`src/rtl/dmx_pkg.sv`:
```
// DMX512 frame-controller shared types, constants and timing helper.
// Latency: n/a (declarations only).
// Backpressure: n/a.
package dmx_pkg;

  // Line/frame sequencing states shared by the controller and the break detector
  typedef enum logic [2:0] {
    ST_IDLE     = 3'd0,
    ST_BREAK    = 3'd1,
    ST_MAB      = 3'd2,
    ST_RX_START = 3'd3,
    ST_RX_SLOTS = 3'd4
  } dmx_state_t;

  localparam int         DMX_MAX_SLOTS      = 512;
  localparam logic [7:0] DMX_STD_START_CODE = 8'h00;

  // Convert a duration in microseconds into system clock cycles
  function automatic int us_to_clks(input int clk_freq, input int us);
    longint prod;
    prod = longint'(clk_freq) * longint'(us);
    return int'(prod / 64'sd1000000);
  endfunction

endpackage

```
`src/rtl/dmx_break_detector.sv`:
```
// Detects a DMX BREAK followed by MAB on the raw line and emits a one-cycle arm pulse.
// Latency: arm is combinational, asserted in the cycle the line falls at the end of MAB.
// Backpressure: none; en low holds the detector idle while a frame is being received.
module dmx_break_detector
  import dmx_pkg::*;
#(
  parameter int BREAK_CLKS = 1760,
  parameter int MAB_CLKS   = 160
) (
  input  logic clk,
  input  logic rst,
  input  logic en,
  input  logic line,
  output logic arm
);

  localparam logic [15:0] BREAK_T = 16'(BREAK_CLKS);
  localparam logic [15:0] MAB_T   = 16'(MAB_CLKS);

  dmx_state_t  state_q, state_d;
  logic [15:0] timer_q, timer_d;

  // Next-state: time the low (BREAK) and high (MAB) phases; timer saturates
  always_comb begin
    state_d = state_q;
    timer_d = timer_q;
    arm     = 1'b0;
    if (timer_q != 16'hFFFF) timer_d = timer_q + 16'd1;
    case (state_q)
      ST_IDLE: begin
        timer_d = '0;
        if (!line) state_d = ST_BREAK;
      end
      ST_BREAK: begin
        if (line) begin
          timer_d = '0;
          state_d = (timer_q >= BREAK_T) ? ST_MAB : ST_IDLE;
        end
      end
      ST_MAB: begin
        if (!line) begin
          timer_d = '0;
          if (timer_q >= MAB_T) begin
            arm     = 1'b1;
            state_d = ST_IDLE;
          end else begin
            state_d = ST_BREAK;
          end
        end
      end
      default: state_d = ST_IDLE;
    endcase
    if (!en) begin
      state_d = ST_IDLE;
      timer_d = '0;
      arm     = 1'b0;
    end
  end

  // State and timer registers
  always_ff @(posedge clk) begin
    if (rst) begin
      state_q <= ST_IDLE;
      timer_q <= '0;
    end else begin
      state_q <= state_d;
      timer_q <= timer_d;
    end
  end

endmodule

```
`src/rtl/dmx_frame_controller.sv`:
```
// Sequences a DMX512 byte receiver over a frame and writes matching slots to slot RAM.
// Latency: slot_we/frame pulses are registered, one cycle after the byte_ready rising edge.
// Backpressure: none; the receiver handshake is edge-detected and the RAM always accepts.
module dmx_frame_controller
  import dmx_pkg::*;
#(
  parameter int         CLK_FREQ        = 20_000_000,
  parameter int         BREAK_MIN_US    = 88,
  parameter int         MAB_MIN_US      = 8,
  parameter int         SLOT_TIMEOUT_US = 100,
  parameter logic [7:0] START_CODE      = DMX_STD_START_CODE,
  parameter int         MAX_SLOTS       = DMX_MAX_SLOTS
) (
  input  logic       clk,
  input  logic       rst,
  input  logic       DMX_Input_Signal,
  input  logic       byte_ready,
  input  logic [7:0] received_byte,
  input  logic       error,
  input  logic       byte_done,
  output logic       start_receive,
  output logic       slot_we,
  output logic [8:0] slot_addr,
  output logic [7:0] slot_data,
  output logic [7:0] start_code_out,
  output logic [9:0] slot_count,
  output logic       frame_valid,
  output logic       frame_error,
  output logic       overflow
);

  localparam int          BREAK_CLKS = us_to_clks(CLK_FREQ, BREAK_MIN_US);
  localparam int          MAB_CLKS   = us_to_clks(CLK_FREQ, MAB_MIN_US);
  localparam logic [15:0] SLOT_TO    = 16'(us_to_clks(CLK_FREQ, SLOT_TIMEOUT_US));
  localparam logic [9:0]  MAX_L      = 10'(MAX_SLOTS);

  dmx_state_t  state_q, state_d;
  logic        byte_ready_q, error_q;
  logic [15:0] gap_q, gap_d;
  logic [7:0]  start_code_q, start_code_d;
  logic [9:0]  slot_count_q, slot_count_d;
  logic        slot_we_q, slot_we_d;
  logic [8:0]  slot_addr_q, slot_addr_d;
  logic [7:0]  slot_data_q, slot_data_d;
  logic        frame_valid_q, frame_valid_d;
  logic        frame_error_q, frame_error_d;
  logic        overflow_q, overflow_d;
  logic        arm, br_rise, err_rise, gap_expired;
  logic [9:0]  new_slot;

  // The break detector only listens while no frame is being received
  dmx_break_detector #(
    .BREAK_CLKS(BREAK_CLKS),
    .MAB_CLKS  (MAB_CLKS)
  ) u_break (
    .clk (clk),
    .rst (rst),
    .en  (state_q == ST_IDLE),
    .line(DMX_Input_Signal),
    .arm (arm)
  );

  assign br_rise     = byte_ready & ~byte_ready_q;
  assign err_rise    = error & ~error_q;
  assign gap_expired = (gap_q == SLOT_TO);
  assign new_slot    = (slot_count_q == 10'h3FF) ? slot_count_q : slot_count_q + 10'd1;

  // Frame sequencing; an error edge beats a same-cycle byte, and a byte beats byte_done
  always_comb begin
    state_d       = state_q;
    gap_d         = (gap_q == 16'hFFFF) ? gap_q : gap_q + 16'd1;
    start_code_d  = start_code_q;
    slot_count_d  = slot_count_q;
    slot_we_d     = 1'b0;
    slot_addr_d   = slot_addr_q;
    slot_data_d   = slot_data_q;
    frame_valid_d = 1'b0;
    frame_error_d = 1'b0;
    overflow_d    = 1'b0;
    case (state_q)
      ST_IDLE: begin
        gap_d = '0;
        if (arm) begin
          state_d      = ST_RX_START;
          slot_count_d = '0;
        end
      end
      ST_RX_START, ST_RX_SLOTS: begin
        if (err_rise || gap_expired) begin
          frame_error_d = 1'b1;
          state_d       = ST_IDLE;
        end else begin
          if (br_rise) begin
            gap_d = '0;
            if (state_q == ST_RX_START) begin
              start_code_d = received_byte;
              state_d      = ST_RX_SLOTS;
            end else begin
              slot_count_d = new_slot;
              if (new_slot > MAX_L) begin
                overflow_d = 1'b1;
              end else if (start_code_q == START_CODE) begin
                slot_we_d   = 1'b1;
                slot_addr_d = new_slot[8:0] - 9'd1;
                slot_data_d = received_byte;
              end
            end
          end
          if (byte_done) begin
            frame_valid_d = 1'b1;
            state_d       = ST_IDLE;
          end
        end
      end
      default: state_d = ST_IDLE;
    endcase
  end

  // Registers: edge-detect history, counters and registered outputs
  always_ff @(posedge clk) begin
    if (rst) begin
      state_q       <= ST_IDLE;
      byte_ready_q  <= 1'b0;
      error_q       <= 1'b0;
      gap_q         <= '0;
      start_code_q  <= '0;
      slot_count_q  <= '0;
      slot_we_q     <= 1'b0;
      slot_addr_q   <= '0;
      slot_data_q   <= '0;
      frame_valid_q <= 1'b0;
      frame_error_q <= 1'b0;
      overflow_q    <= 1'b0;
    end else begin
      state_q       <= state_d;
      byte_ready_q  <= byte_ready;
      error_q       <= error;
      gap_q         <= gap_d;
      start_code_q  <= start_code_d;
      slot_count_q  <= slot_count_d;
      slot_we_q     <= slot_we_d;
      slot_addr_q   <= slot_addr_d;
      slot_data_q   <= slot_data_d;
      frame_valid_q <= frame_valid_d;
      frame_error_q <= frame_error_d;
      overflow_q    <= overflow_d;
    end
  end

  assign start_receive  = arm;
  assign slot_we        = slot_we_q;
  assign slot_addr      = slot_addr_q;
  assign slot_data      = slot_data_q;
  assign start_code_out = start_code_q;
  assign slot_count     = slot_count_q;
  assign frame_valid    = frame_valid_q;
  assign frame_error    = frame_error_q;
  assign overflow       = overflow_q;

endmodule

```
`config.mk`:
```
export PLATFORM = ihp-sg13g2
export DESIGN_NAME = dmx_frame_controller
export DESIGN_NICKNAME = d
export VERILOG_FILES = /design/src/rtl/dmx_pkg.sv /design/src/rtl/dmx_break_detector.sv /design/src/rtl/dmx_frame_controller.sv
export SDC_FILE = /design/constraint.sdc
export NUM_CORES = 1
export LEC_CHECK = 0
export BUFFER_PORTS_ARGS = -buffer_cell sg13g2_buf_2
export CAP_MARGIN = 20
export CORE_UTILIZATION = 40
export CTS_CLUSTER_DIAMETER = 200
export DETAILED_ROUTE_END_ITERATION = 8
export SLEW_MARGIN = 0
export SYNTH_ARGS = -nofsm -noshare
export SYNTH_HDL_FRONTEND = slang
export SYNTH_HIERARCHICAL = 1
export SYNTH_SLANG_ARGS = --single-unit
```
`constraint.sdc`:
```
create_clock -name clk -period 2.27 [get_ports clk]
set_input_delay 0.3405 -clock clk [delete_from_list [all_inputs] [get_ports clk]]
set_output_delay 0.3405 -clock clk [all_outputs]
set_load 0.005 [all_outputs]
```
Word level (Yosys, flattened, before mapping)
Index checks and enable logic that the tools add are counted.
{ "totals": {"reg_bits": 79, "word_cells": 98, "input_bits": 14, "output_inout_bits": 40} }
{ "classes": {"n_lt_le_gt_ge": 3, "add_sub_neg": 4, "bitwise_logic": 10, "reduce_logical": 16, "n_eq_ne": 17, "mux": 34} }
{ "ops": {"columns": ["operator", "count"], "rows": [
  ["16-bit 2-to-1 mux", 6],
  ["10-bit 2-to-1 mux", 5],
  ["16-bit one-hot mux with 3 select lines", 1],
  ["16-bit by 1-bit adder with 16-bit output (second input constant)", 2],
  ["16-bit one-hot mux with 2 select lines", 1],
  ["3-bit 2-to-1 mux", 8],
  ["10-bit one-hot mux with 2 select lines", 1],
  ["16-bit by 11-bit equality test with 1-bit output (second input constant)", 1],
  ["16-bit equality test (second input constant)", 1],
  ["16-bit by 11-bit greater-or-equal comparator with 1-bit output (second input constant)", 1],
  ["16-bit by 8-bit greater-or-equal comparator with 1-bit output (second input constant)", 1],
  ["16-bit != test (second input constant)", 1],
  ["2-bit != test (second input constant)", 7],
  ["10-bit by 1-bit adder with 10-bit output (second input constant)", 1],
  ["10-bit equality test (second input constant)", 1],
  ["10-bit greater-than comparator (second input constant)", 1],
  ["1-bit 2-to-1 mux", 9],
  ["3-bit one-hot mux with 3 select lines", 1],
  ["9-bit by 1-bit subtractor with 9-bit output (second input constant)", 1],
  ["8-bit zero test", 1],
  ["4-bit != test (second input constant)", 2],
  ["1-bit inverter", 8],
  ["3-bit by 2-bit equality test with 1-bit output (second input constant)", 2],
  ["3-bit zero test", 2],
  ["15 further kinds", 19]
]} }

Longest topological paths before layout
Gate-level depths: netlist of run 1.
{ "depth": {"word_depth": 7, "depth_mapped": 7, "ltp_nobuf": 7} }

Modules after synthesis
Netlist of run 1, hierarchy kept.
{ "modules_own_cells": {"columns": ["mod", "cells_per_inst", "instances", "seq_area_each_um2", "area_each_um2"], "rows": [
  ["dmx_frame_controller", 299, 1, 2890.3, 5397.8],
  ["dmx_break_detector", 104, 1, 881.8, 1741.8]
]} }

Worst setup path before layout of run 1
No wires, ideal clock.
{ "synth_timing": {"path_type": "input port to flip-flop", "startpoint": "in error", "endpoint": "reg slot_addr_q[4] (netlist: slot_addr[4])", "n_path_buf": 1, "arrival_ns": 1.168, "setup_ns": 0.122, "stages": 6, "t_required_ns": 2.148, "slack_ns": 0.980, "cell_sequence": "nor2b_1 or3_1 a21o_1 nor2_2 buf_8 mux2_1"} }
{ "synth_via": {"elab_chain_cells": 4} }
{ "synth_rtl": {"columns": ["element", "line", "source"], "rows": [
  ["start, declared", "dmx_frame_controller.sv:19", "input logic error,"],
  ["1-bit AND", "dmx_frame_controller.sv:64", "assign err_rise = error & ~error_q;"],
  ["1-bit logical OR", "dmx_frame_controller.sv:89", "if (err_rise || gap_expired) begin"],
  ["1-bit inverter (no line)", null, null],
  ["6-bit AND reduction (no line)", null, null],
  ["end signal, assigned", "dmx_frame_controller.sv:142", "slot_addr_q <= slot_addr_d;"],
  ["end, declared", "dmx_frame_controller.sv:43", "logic [8:0] slot_addr_q, slot_addr_d;"]
]} }
Every way passes these cells.
A chain may end at the register's enable or synchronous reset.

Worst setup path after layout of run 1
{ "layout_timing": {"startpoint": "reg gap_q[0]", "endpoint": "reg gap_q[6]"} }
{ "layout_via": {"elab_chain_cells": 5, "word_cells_on_any_way": 8, "cone_classes": "add/sub: 1; eq/ne: 2; mux: 4; reduce/logical: 1"} }
{ "layout_rtl": {"columns": ["element", "line", "source"], "rows": [
  ["start, declared", "dmx_frame_controller.sv:39", "logic [15:0] gap_q, gap_d;"],
  ["start signal, assigned", "dmx_frame_controller.sv:138", "gap_q <= gap_d;"],
  ["16-bit by 1-bit adder with 16-bit output or 16-bit equality test (tied branches)", "dmx_frame_controller.sv:71", "gap_d = (gap_q == 16'hFFFF) ? gap_q : gap_q + 16'd1;"],
  ["16-bit 2-to-1 mux", "dmx_frame_controller.sv:71", null],
  ["16-bit 2-to-1 mux", "dmx_frame_controller.sv:93", "if (br_rise) begin"],
  ["16-bit 2-to-1 mux", "dmx_frame_controller.sv:89", null],
  ["16-bit one-hot mux with 2 select lines (*)", "dmx_frame_controller.sv:80", "case (state_q)"]
]} }
Every way passes the cells marked *; elsewhere a longest branch is shown, timed or not.

==> flow_summary.json, run 1 <==
{
  "outcome": "finished with violations",
  "violations": "max-fanout violations",
  "seq_area_sq_mm": 0.003772,
  "diodes": 0,
  "slew_violations": 0,
  "nWellTaps": 0,
  "synth_top_area_cell": "dfrbpq_1",
  "final_cell_count_no_fill": 555,
  "fin_nets": 568,
  "placed_area_sq_mm": 0.008161,
  "p_leak_nw": 568.4,
  "cts-resized-gates": 0,
  "syn_area_per_cell_sq_um": 17.72,
  "post-route-drc-count": 0,
  "final_cell_area_sq_mm": 0.008569,
  "yosysSeqAreaShare_pct": 52.83,
  "synth_comb_area_leader": "simple AND/OR/NAND/NOR gates",
  "syn_to_final_growth_pct": 20.03,
  "power_frac_seq_pct": 66.2,
  "place_hpwl_um": 9211,
  "grt_pass1_wl_um": 20000,
  "required_ns": 2.47,
  "htree_levels": 4,
  "gr-total-overflow": 0,
  "die_w_um": 168.6,
  "intPower_mw": 2.386,
  "worstPathArrival_ns": 1.74,
  "worstMarginPinSlew_ns": 0.2919,
  "fmax_mhz": 648.5,
  "hold_violations": 0,
  "setup_violations": 0,
  "p_switching_uw": 391.4,
  "wl_metal4_um": 121,
  "grt_pass1_vias": 3298,
  "synthTopCellsByArea": "dfrbpq_1 (53%), mux2_1 (6.4%), a21oi_1 (5.2%)",
  "syn_inst": 403,
  "wl_metal2_um": 6767,
  "wl_metal3_um": 5159,
  "ys.flop_type": "dfrbpq_1",
  "final.period_utilization_pct": 67.93,
  "worstPathMaxFanout": 7,
  "synth_most_common_cell": "dfrbpq_1",
  "cts_hold_buf": 0,
  "initial_core_util_pct": 41.78,
  "yosys.area_share.simple_pct": 25.01,
  "hold_path_class": "in -> reg",
  "clk_pin_slew_ns": 0.03,
  "p_clk_share_pct": 32.0,
  "finClkSkew_ns": 0.003954,
  "clock-root-buffer": "buf_4",
  "fin_setup_tns_ns": 0,
  "drive_gt1_share_pct": 13.51,
  "dieArea_sq_mm": 0.02843,
  "vias": 3104,
  "die_h_um": 168.6,
  "gp_congestion": 0.4856,
  "fanout_violations": 1,
  "cap_viol_max_count": 0,
  "post_drt_wl_per_cell_um": 21.71,
  "placedCellCount": 535,
  "cts_num_sinks": 77,
  "grt_max_degree": 17,
  "synth_mux_area_share_pct": 6.353,
  "synth_compound_area_share_pct": 9.352,
  "viasPerCell": 5.593,
  "synth_top_area_share_pct": 52.83,
  "worstSetupPathType": "reg -> reg",
  "power_density_mw_per_mm2": 324.2,
  "grt_util_all_layers_pct": 6.099,
  "clk-insertion-delay-late_ns": 0.33,
  "post-cts-setup-buffer-count": 0,
  "timing.final.crit_period_ns": 1.542,
  "multiInputGateArea_sq_mm": 0.003124,
  "ir_drop_uv": 4063,
  "drt_wl_total_um": 12050,
  "slew_headroom_pct": 88.36,
  "cp-end-kind": "register",
  "yosysUniqueCellTypes": 32,
  "ys_seq_elements": 77,
  "synth_top_cells_by_count": "dfrbpq_1 (77), a21oi_1 (41), nor2b_1 (39), nand3_1 (33), mux2_1 (25)",
  "yosysWarnings": 4,
  "synth_xor_area_share_pct": 3.050,
  "cts_buffer_depth": 2,
  "cts_tree": "built",
  "placementRows": 34,
  "hold_slack_ns": 0.1590,
  "first_iter_violations": 137,
  "worstSetupStartpointType": "register",
  "core_sq_mm": 0.01709,
  "rsz0062_at_grt": "no",
  "numCtsBuffers": 17,
  "ant_nets": 0,
  "port_buffers": 53,
  "combPwrFrac_pct": 1.8,
  "nFillCells": 996,
  "antenna_found_initial": 0,
  "swShare_pct": 14.09,
  "ioPinCount": 54,
  "syn_area_sq_mm": 0.007140,
  "drt-pass1-iter-count": 4
}
[worst max-delay path: stages, from the launching register on]
cell and delay (ns):
dfrbpq_1 0.24, and4_1 0.21, nand3_1 0.18, nor3_2 0.18, nand3_1 0.30, buf_1 0.20, a21oi_1 0.10
[final cells by class]
class	instances	area share [%]
Clock inverter	3	0.1906
Tie cell	77	6.521
Timing Repair Buffer	75	7.474
Inverter	12	0.7622
Sequential cell	77	44.02
Clock buffer	17	4.573
Multi-Input combinational cell	294	36.46
[flip-flops by register name, indices dropped and copies added, names as in the netlist]
register / cells
byte_ready_q: 1
error_q: 1
frame_error: 1
frame_valid: 1
gap_q: 16
overflow: 1
slot_addr: 9
slot_count: 10
slot_data: 8
slot_we: 1
start_code_out: 8
state_q: 2
u_break/state_q: 2
u_break/timer_q: 16
[routing by layer]
metal	track usage (%)	share of wire (%)	vias up
Metal1	-	-	1710
Metal2	15.91	56	1372
Metal3	9.240	43	22
Metal4	0	1.0	0
Metal5	0	0	-
[stage by stage]
| stage | worst slack (ns) | utilization, % | power, mW |
|---|---|---|---|
| 6_report | 0.7279 | 50.15 | 2.778 |
| 5_1_grt | 0.5594 | 50.15 | 2.875 |
| 4_1_cts | 0.7041 | 50.15 | 2.804 |
| 3_5_place_dp | 0.7330 | 47.76 | 1.907 |
| 3_3_place_gp | 0.7706 | 47.76 | 1.906 |
| 2_1_floorplan | 0.9803 | - | 1.889 |
[power groups by stage]
stage	logic (mW)	clock network [mW]	registers (mW)
after floorplan	0.0321	0	1.86
after global placement	0.0483	0	1.86
after detailed placement	0.0493	0	1.86
after CTS	0.0495	0.917	1.84
after global routing	0.0590	0.980	1.84
final	0.0505	0.889	1.84
[path summary, 6_finish.rpt]
kind / from / slack, ns / end / cells after the start
max: gap_q[0]$_SDFF_PP0_ / 0.73 / gap_q[6]$_SDFF_PP0_ / 6
min: byte_done / 0.16 / state_q[2]$_SDFFE_PP0P_ / 2
max reg2reg: gap_q[0]$_SDFF_PP0_ / 0.73 / gap_q[6]$_SDFF_PP0_ / 6
min reg2reg: u_break/state_q[1]$_SDFFE_PP0P_ / 0.30 / u_break/state_q[0]$_SDFFE_PP0P_ / 1
[cells in the final DEF (no fill, tap or decap), types with 2 or more instances in the layout]
master / n
dfrbpq_1: 77
tiehi: 77
buf_2: 53
a21oi_1: 41
nor2b_1: 39
nand3_1: 33
mux2_1: 25
nand2_1: 22
buf_1: 22
nor3_1: 19
buf_8: 16
inv_1: 15
o21ai_1: 15
and2_1: 12
nor2_1: 11
and4_1: 11
nand4_1: 11
a21o_1: 8
xor2_1: 8
nand2b_1: 7
xnor2_1: 7
and3_1: 6
nor4_1: 5
or3_1: 3
a221oi_1: 3
nor3_2: 2
or4_1: 2
[logic make-up after synthesis]
logic type / after synthesis
AOI/OAI and AO/OA: 68
xor gates and xnor gates: 15
other: 2
buffers and inverters: 30
DFF: 77
and+or+nand+nor: 186
muxes: 25
Power figures use the tool's default switching activity.
==> run 2, diff against run 1 <==
==> constraint.sdc (replaced) <==
create_clock -name clk -period 1.6 [get_ports clk]
set_input_delay 0.24 -clock clk [delete_from_list [all_inputs] [get_ports clk]]
set_output_delay 0.24 -clock clk [all_outputs]
set_load 0.005 [all_outputs]
==> flow_summary.json, run 2 (synthesized netlist as in run 1, its figures left out) <==
{
  "layout_common_cells": "dfrbpq_1 (77), tiehi (77), buf_2 (54)",
  "ir_drop_uv": 6543,
  "violations": "max-fanout violations",
  "cap_viol_max_count": 0,
  "worst_slack_ns": 0.1608,
  "final_cell_count_no_fill": 560,
  "vias": 3141,
  "die_w_um": 168.6,
  "worstPathMaxFanout": 8,
  "clk-insertion-delay-late_ns": 0.34,
  "ioPinCount": 54,
  "diodes": 0,
  "hold_slack_ns": 0.06984,
  "cts_hold_buf": 0,
  "final_cell_area_sq_mm": 0.008608,
  "placed_area_sq_mm": 0.008199,
  "clock-root-buffer": "buf_4",
  "gp_congestion": 0.4910,
  "hold_end": "state_q[2]$_SDFFE_PP0P_",
  "gr-total-overflow": 0,
  "path_cells": "and4_1, nand3_1, nor3_2, nand3_1, buf_1, buf_1, a21oi_1",
  "rr_worst_depth": 7,
  "post-route-drc-count": 0,
  "cp-end-kind": "register",
  "placementRows": 34,
  "placedCellCount": 540,
  "core_sq_mm": 0.01709,
  "cpMaxStageDelayCell": "dfrbpq_1",
  "nWellTaps": 0,
  "hp-start": "byte_done",
  "r2r-start": "gap_q[0]$_SDFF_PP0_",
  "htree_levels": 4,
  "worstMarginPinSlew_ns": 0.3077,
  "slowest_delay_ns": 0.25,
  "dieArea_sq_mm": 0.02843,
  "finClkSkew_ns": 0.01102,
  "numCtsBuffers": 17,
  "antenna_found_initial": 0,
  "drive_gt1_share_pct": 13.57,
  "worstPathArrival_ns": 1.65,
  "hold_path_class": "in -> reg",
  "setup_violations": 0,
  "grt_pass1_vias": 3231,
  "fanout_violations": 1,
  "required_ns": 1.81,
  "hold_depth": 2,
  "grt_util_all_layers_pct": 6.057,
  "power_density_mw_per_mm2": 458.3,
  "grt_max_degree": 17,
  "post-cts-setup-buffer-count": 0,
  "initial_core_util_pct": 41.78,
  "cts_tree": "built",
  "p_leak_nw": 561.1,
  "drt_wl_total_um": 12010,
  "r2r_slack_ns": 0.16,
  "rr_endpoint": "gap_q[0]$_SDFF_PP0_",
  "slew_violations": 0,
  "die_h_um": 168.6,
  "report.power.total_mw": 3.945,
  "syn_to_final_growth_pct": 20.56,
  "drt-pass1-iter-count": 4,
  "outcome": "finished with violations",
  "place_ws_ns": 0.1674,
  "critPathLaunch": "gap_q[0]$_SDFF_PP0_",
  "grt_pass1_wl_um": 19890,
  "fin_nets": 573,
  "crit_family": "simple AND/OR/NAND/NOR gates",
  "fmax_mhz": 694.8,
  "first_iter_violations": 113,
  "worstSetupPathType": "reg -> reg",
  "ant_nets": 0,
  "cts_buffer_depth": 2,
  "final_core_util_pct": 50.37,
  "cts-resized-gates": 0,
  "port_buffers": 53,
  "nFillCells": 1014,
  "final.period_utilization_pct": 89.95,
  "crit_buf_inv": 2,
  "place_hpwl_um": 9278,
  "timing.final.crit_period_ns": 1.439,
  "worstSetupStartpointType": "register",
  "slew_headroom_pct": 87.73,
  "clk_pin_slew_ns": 0.03,
  "viasPerCell": 5.609,
  "cts_num_sinks": 77,
  "hold_violations": 0,
  "post_drt_wl_per_cell_um": 21.45,
  "fin_setup_tns_ns": 0,
  "rsz0062_at_grt": "no"
}
==> run 2: worst max path at each step <==
| stage | endpoint | slack, ns | cells after the start |
|---|---|---|---|
| after global placement | slot_data[3]$_SDFFE_PP0P_ | 0.19 | 7 |
| after global routing | start_receive | 0.01 | 5 |
| after CTS | start_receive | 0.14 | 5 |
| after detailed placement | slot_data[7]$_SDFFE_PP0P_ | 0.17 | 7 |
| final | gap_q[0]$_SDFF_PP0_ | 0.16 | 7 |
| after floorplan | slot_addr[4]$_SDFFE_PP0P_ | 0.41 | 6 |
==> run 2: routing by layer <==
layer,vias up,part of all wire [%],global-route usage (%),wire (um)
Metal2,1385,57,15.47,6821
Metal5,-,0,0,0
Metal3,32,42,9.362,5063
Metal1,1724,-,-,-
Metal4,0,1.0,0.08001,126
==> run 2: cell type report <==
type	instances	area [sq um]	area share (%)
clock inverters	3	16.33	0.1897
repair buffers	80	678.6	7.884
clock buffers	17	391.9	4.553
tie cells	77	558.8	6.492
flip-flops and latches	77	3772	43.82
multi-input cells	294	3124	36.30
inverters	12	65.32	0.7589
==> run 2: worst register-to-register path, stage by stage, from the launching register on <==
cell	delay, ns
dfrbpq_1	0.25
and4_1	0.21
nand3_1	0.18
nor3_2	0.17
nand3_1	0.11
buf_1	0.15
buf_1	0.15
a21oi_1	0.09
==> run 2: where the power goes <==
part	internal, mW	total [mW]	switching [mW]
Combinational	0.0216	0.0733	0.0517
Sequential	2.61	2.61	0.00151
Clock	0.759	1.26	0.504
==> run 3, diff against run 2 <==
--- a/config.mk
+++ b/config.mk
@@ -10,6 +10,7 @@
 export CORE_UTILIZATION = 40
 export CTS_CLUSTER_DIAMETER = 200
 export DETAILED_ROUTE_END_ITERATION = 8
+export SKIP_LAST_GASP = 1
 export SLEW_MARGIN = 0
 export SYNTH_ARGS = -nofsm -noshare
 export SYNTH_HDL_FRONTEND = slang
==> constraint.sdc (replaced) <==
create_clock -name clk -period 1.5 [get_ports clk]
set_input_delay 0.225 -clock clk [delete_from_list [all_inputs] [get_ports clk]]
set_output_delay 0.225 -clock clk [all_outputs]
set_load 0.005 [all_outputs]
==> flow_summary.json, run 3 (synthesized netlist as in run 1, its figures left out) <==
{
  "crit_family": "simple AND/OR/NAND/NOR gates",
  "cp-end-kind": "primary output",
  "dieArea_sq_mm": 0.02843,
  "hold_violations": 0,
  "clk_pin_slew_ns": 0.03,
  "ir_drop_uv": 7453,
  "numCtsBuffers": 17,
  "initial_core_util_pct": 41.78,
  "die_h_um": 168.6,
  "grt_pass1_wl_um": 19530,
  "clock-root-buffer": "buf_4",
  "fin_nets": 576,
  "vias": 3132,
  "nWellTaps": 0,
  "hold_slack_ns": 0.04304,
  "cts_buffer_depth": 2,
  "first_iter_violations": 175,
  "outcome": "finished with violations",
  "finClkSkew_ns": 0.005217,
  "slew_headroom_pct": 88.21,
  "intPower_mw": 3.613,
  "violations": "max-fanout violations",
  "viasPerCell": 5.563,
  "drive_gt1_share_pct": 14.21,
  "p_clk_share_pct": 31.8,
  "worst_slack_ns": 0.07884,
  "grt_util_all_layers_pct": 5.970,
  "placed_area_sq_mm": 0.008221,
  "fmax_mhz": 703.6,
  "syn_to_final_growth_pct": 21.22,
  "cpMaxStageDelayCell": "dfrbpq_1",
  "timing.final.crit_period_ns": 1.421,
  "drt-pass1-iter-count": 4,
  "layout_common_cells": "dfrbpq_1 (77), tiehi (77), buf_2 (54)",
  "p_switching_uw": 582.5,
  "crit_buf_inv": 1,
  "worstPathArrival_ns": 1.20,
  "core_sq_mm": 0.01709,
  "nFillCells": 983,
  "final_cell_area_sq_mm": 0.008655,
  "place_ws_ns": 0.05277,
  "place_hpwl_um": 9224,
  "p_leak_nw": 563.9,
  "post_drt_wl_per_cell_um": 21.20,
  "slew_violations": 0,
  "cts_tree": "built",
  "power_density_mw_per_mm2": 484.8,
  "drt_wl_total_um": 11940,
  "final_cell_count_no_fill": 563,
  "setup_violations": 0,
  "cap_viol_max_count": 0,
  "cts_num_sinks": 77,
  "htree_levels": 4,
  "gr-total-overflow": 0,
  "worstSetupStartpointType": "register",
  "power_frac_seq_pct": 66.3,
  "worstSetupPathType": "reg -> out",
  "slowest_delay_ns": 0.24,
  "diodes": 0,
  "ioPinCount": 54,
  "final.period_utilization_pct": 94.74,
  "hold_path_class": "in -> reg",
  "die_w_um": 168.6,
  "clk-insertion-delay-late_ns": 0.34,
  "gp_congestion": 0.4861,
  "final_core_util_pct": 50.65,
  "combPwrFrac_pct": 1.9,
  "post-route-drc-count": 0,
  "grt_pass1_vias": 3170,
  "port_buffers": 53,
  "antenna_found_initial": 0,
  "required_ns": 1.27,
  "placedCellCount": 542,
  "path_cells": "nor4_1, nor2b_2, and3_1, nor4_2, buf_2",
  "ant_nets": 0,
  "worstPathMaxFanout": 8,
  "fanout_violations": 1,
  "r2r_slack_ns": 0.14,
  "grt_max_degree": 17,
  "placementRows": 34,
  "worstMarginPinSlew_ns": 0.2956,
  "swShare_pct": 13.88,
  "cts_hold_buf": 0
}
## run 3: changes by cell type in the layout (fill, tap and decap cells not counted), sizes merged
cell	before	now
buf	97	100
## run 3: through the flow
stage	TNS [ns]	power, mW
final	0	4.196
after global routing	-0.0005688	4.343
after CTS	0	4.237
after detailed placement	0	2.886
after global placement	0	2.885
after floorplan	0	2.859
## run 3: power by group through the flow
stage	clock network, mW	registers (mW)	logic (mW)
floorplan	0	2.81	0.0486
global placement	0	2.81	0.0745
detailed placement	0	2.81	0.0753
CTS	1.38	2.78	0.0756
global route	1.47	2.78	0.0896
finish	1.34	2.78	0.0777
## run 3: per-layer routing
metal	track usage, %	vias to the layer above	wire length (um)
Metal1	-	1728	-
Metal2	15.46	1353	6709
Metal3	9.130	51	5034
Metal4	0	0	192
Metal5	0	-	0
## run 3: final timing paths
path                                         from                               to  cells past startpoint
setup / recovery   u_break/timer_q[13]$_SDFF_PP0_                    start_receive                      5
setup reg to reg              gap_q[0]$_SDFF_PP0_              gap_q[0]$_SDFF_PP0_                      6
hold / removal                          byte_done          state_q[2]$_SDFFE_PP0P_                      2
hold reg to reg   u_break/state_q[1]$_SDFFE_PP0P_  u_break/state_q[0]$_SDFFE_PP0P_                      1
## run 3: cell type report
class                      count  area (sq um)  area share (%)
clock buffer                  17         391.9           4.528
clock inverter                 3         16.33          0.1887
inverter                      12         65.32          0.7547
multi-input combinational    294          3143           36.31
sequential                    77          3772           43.58
tie                           77         558.8           6.457
timing repair buffer          83         707.6           8.176
## run 3: timing repair
action	CTS	global route
setup endpoints to repair	0	10
setup buffers	0	1
resized for setup	0	3
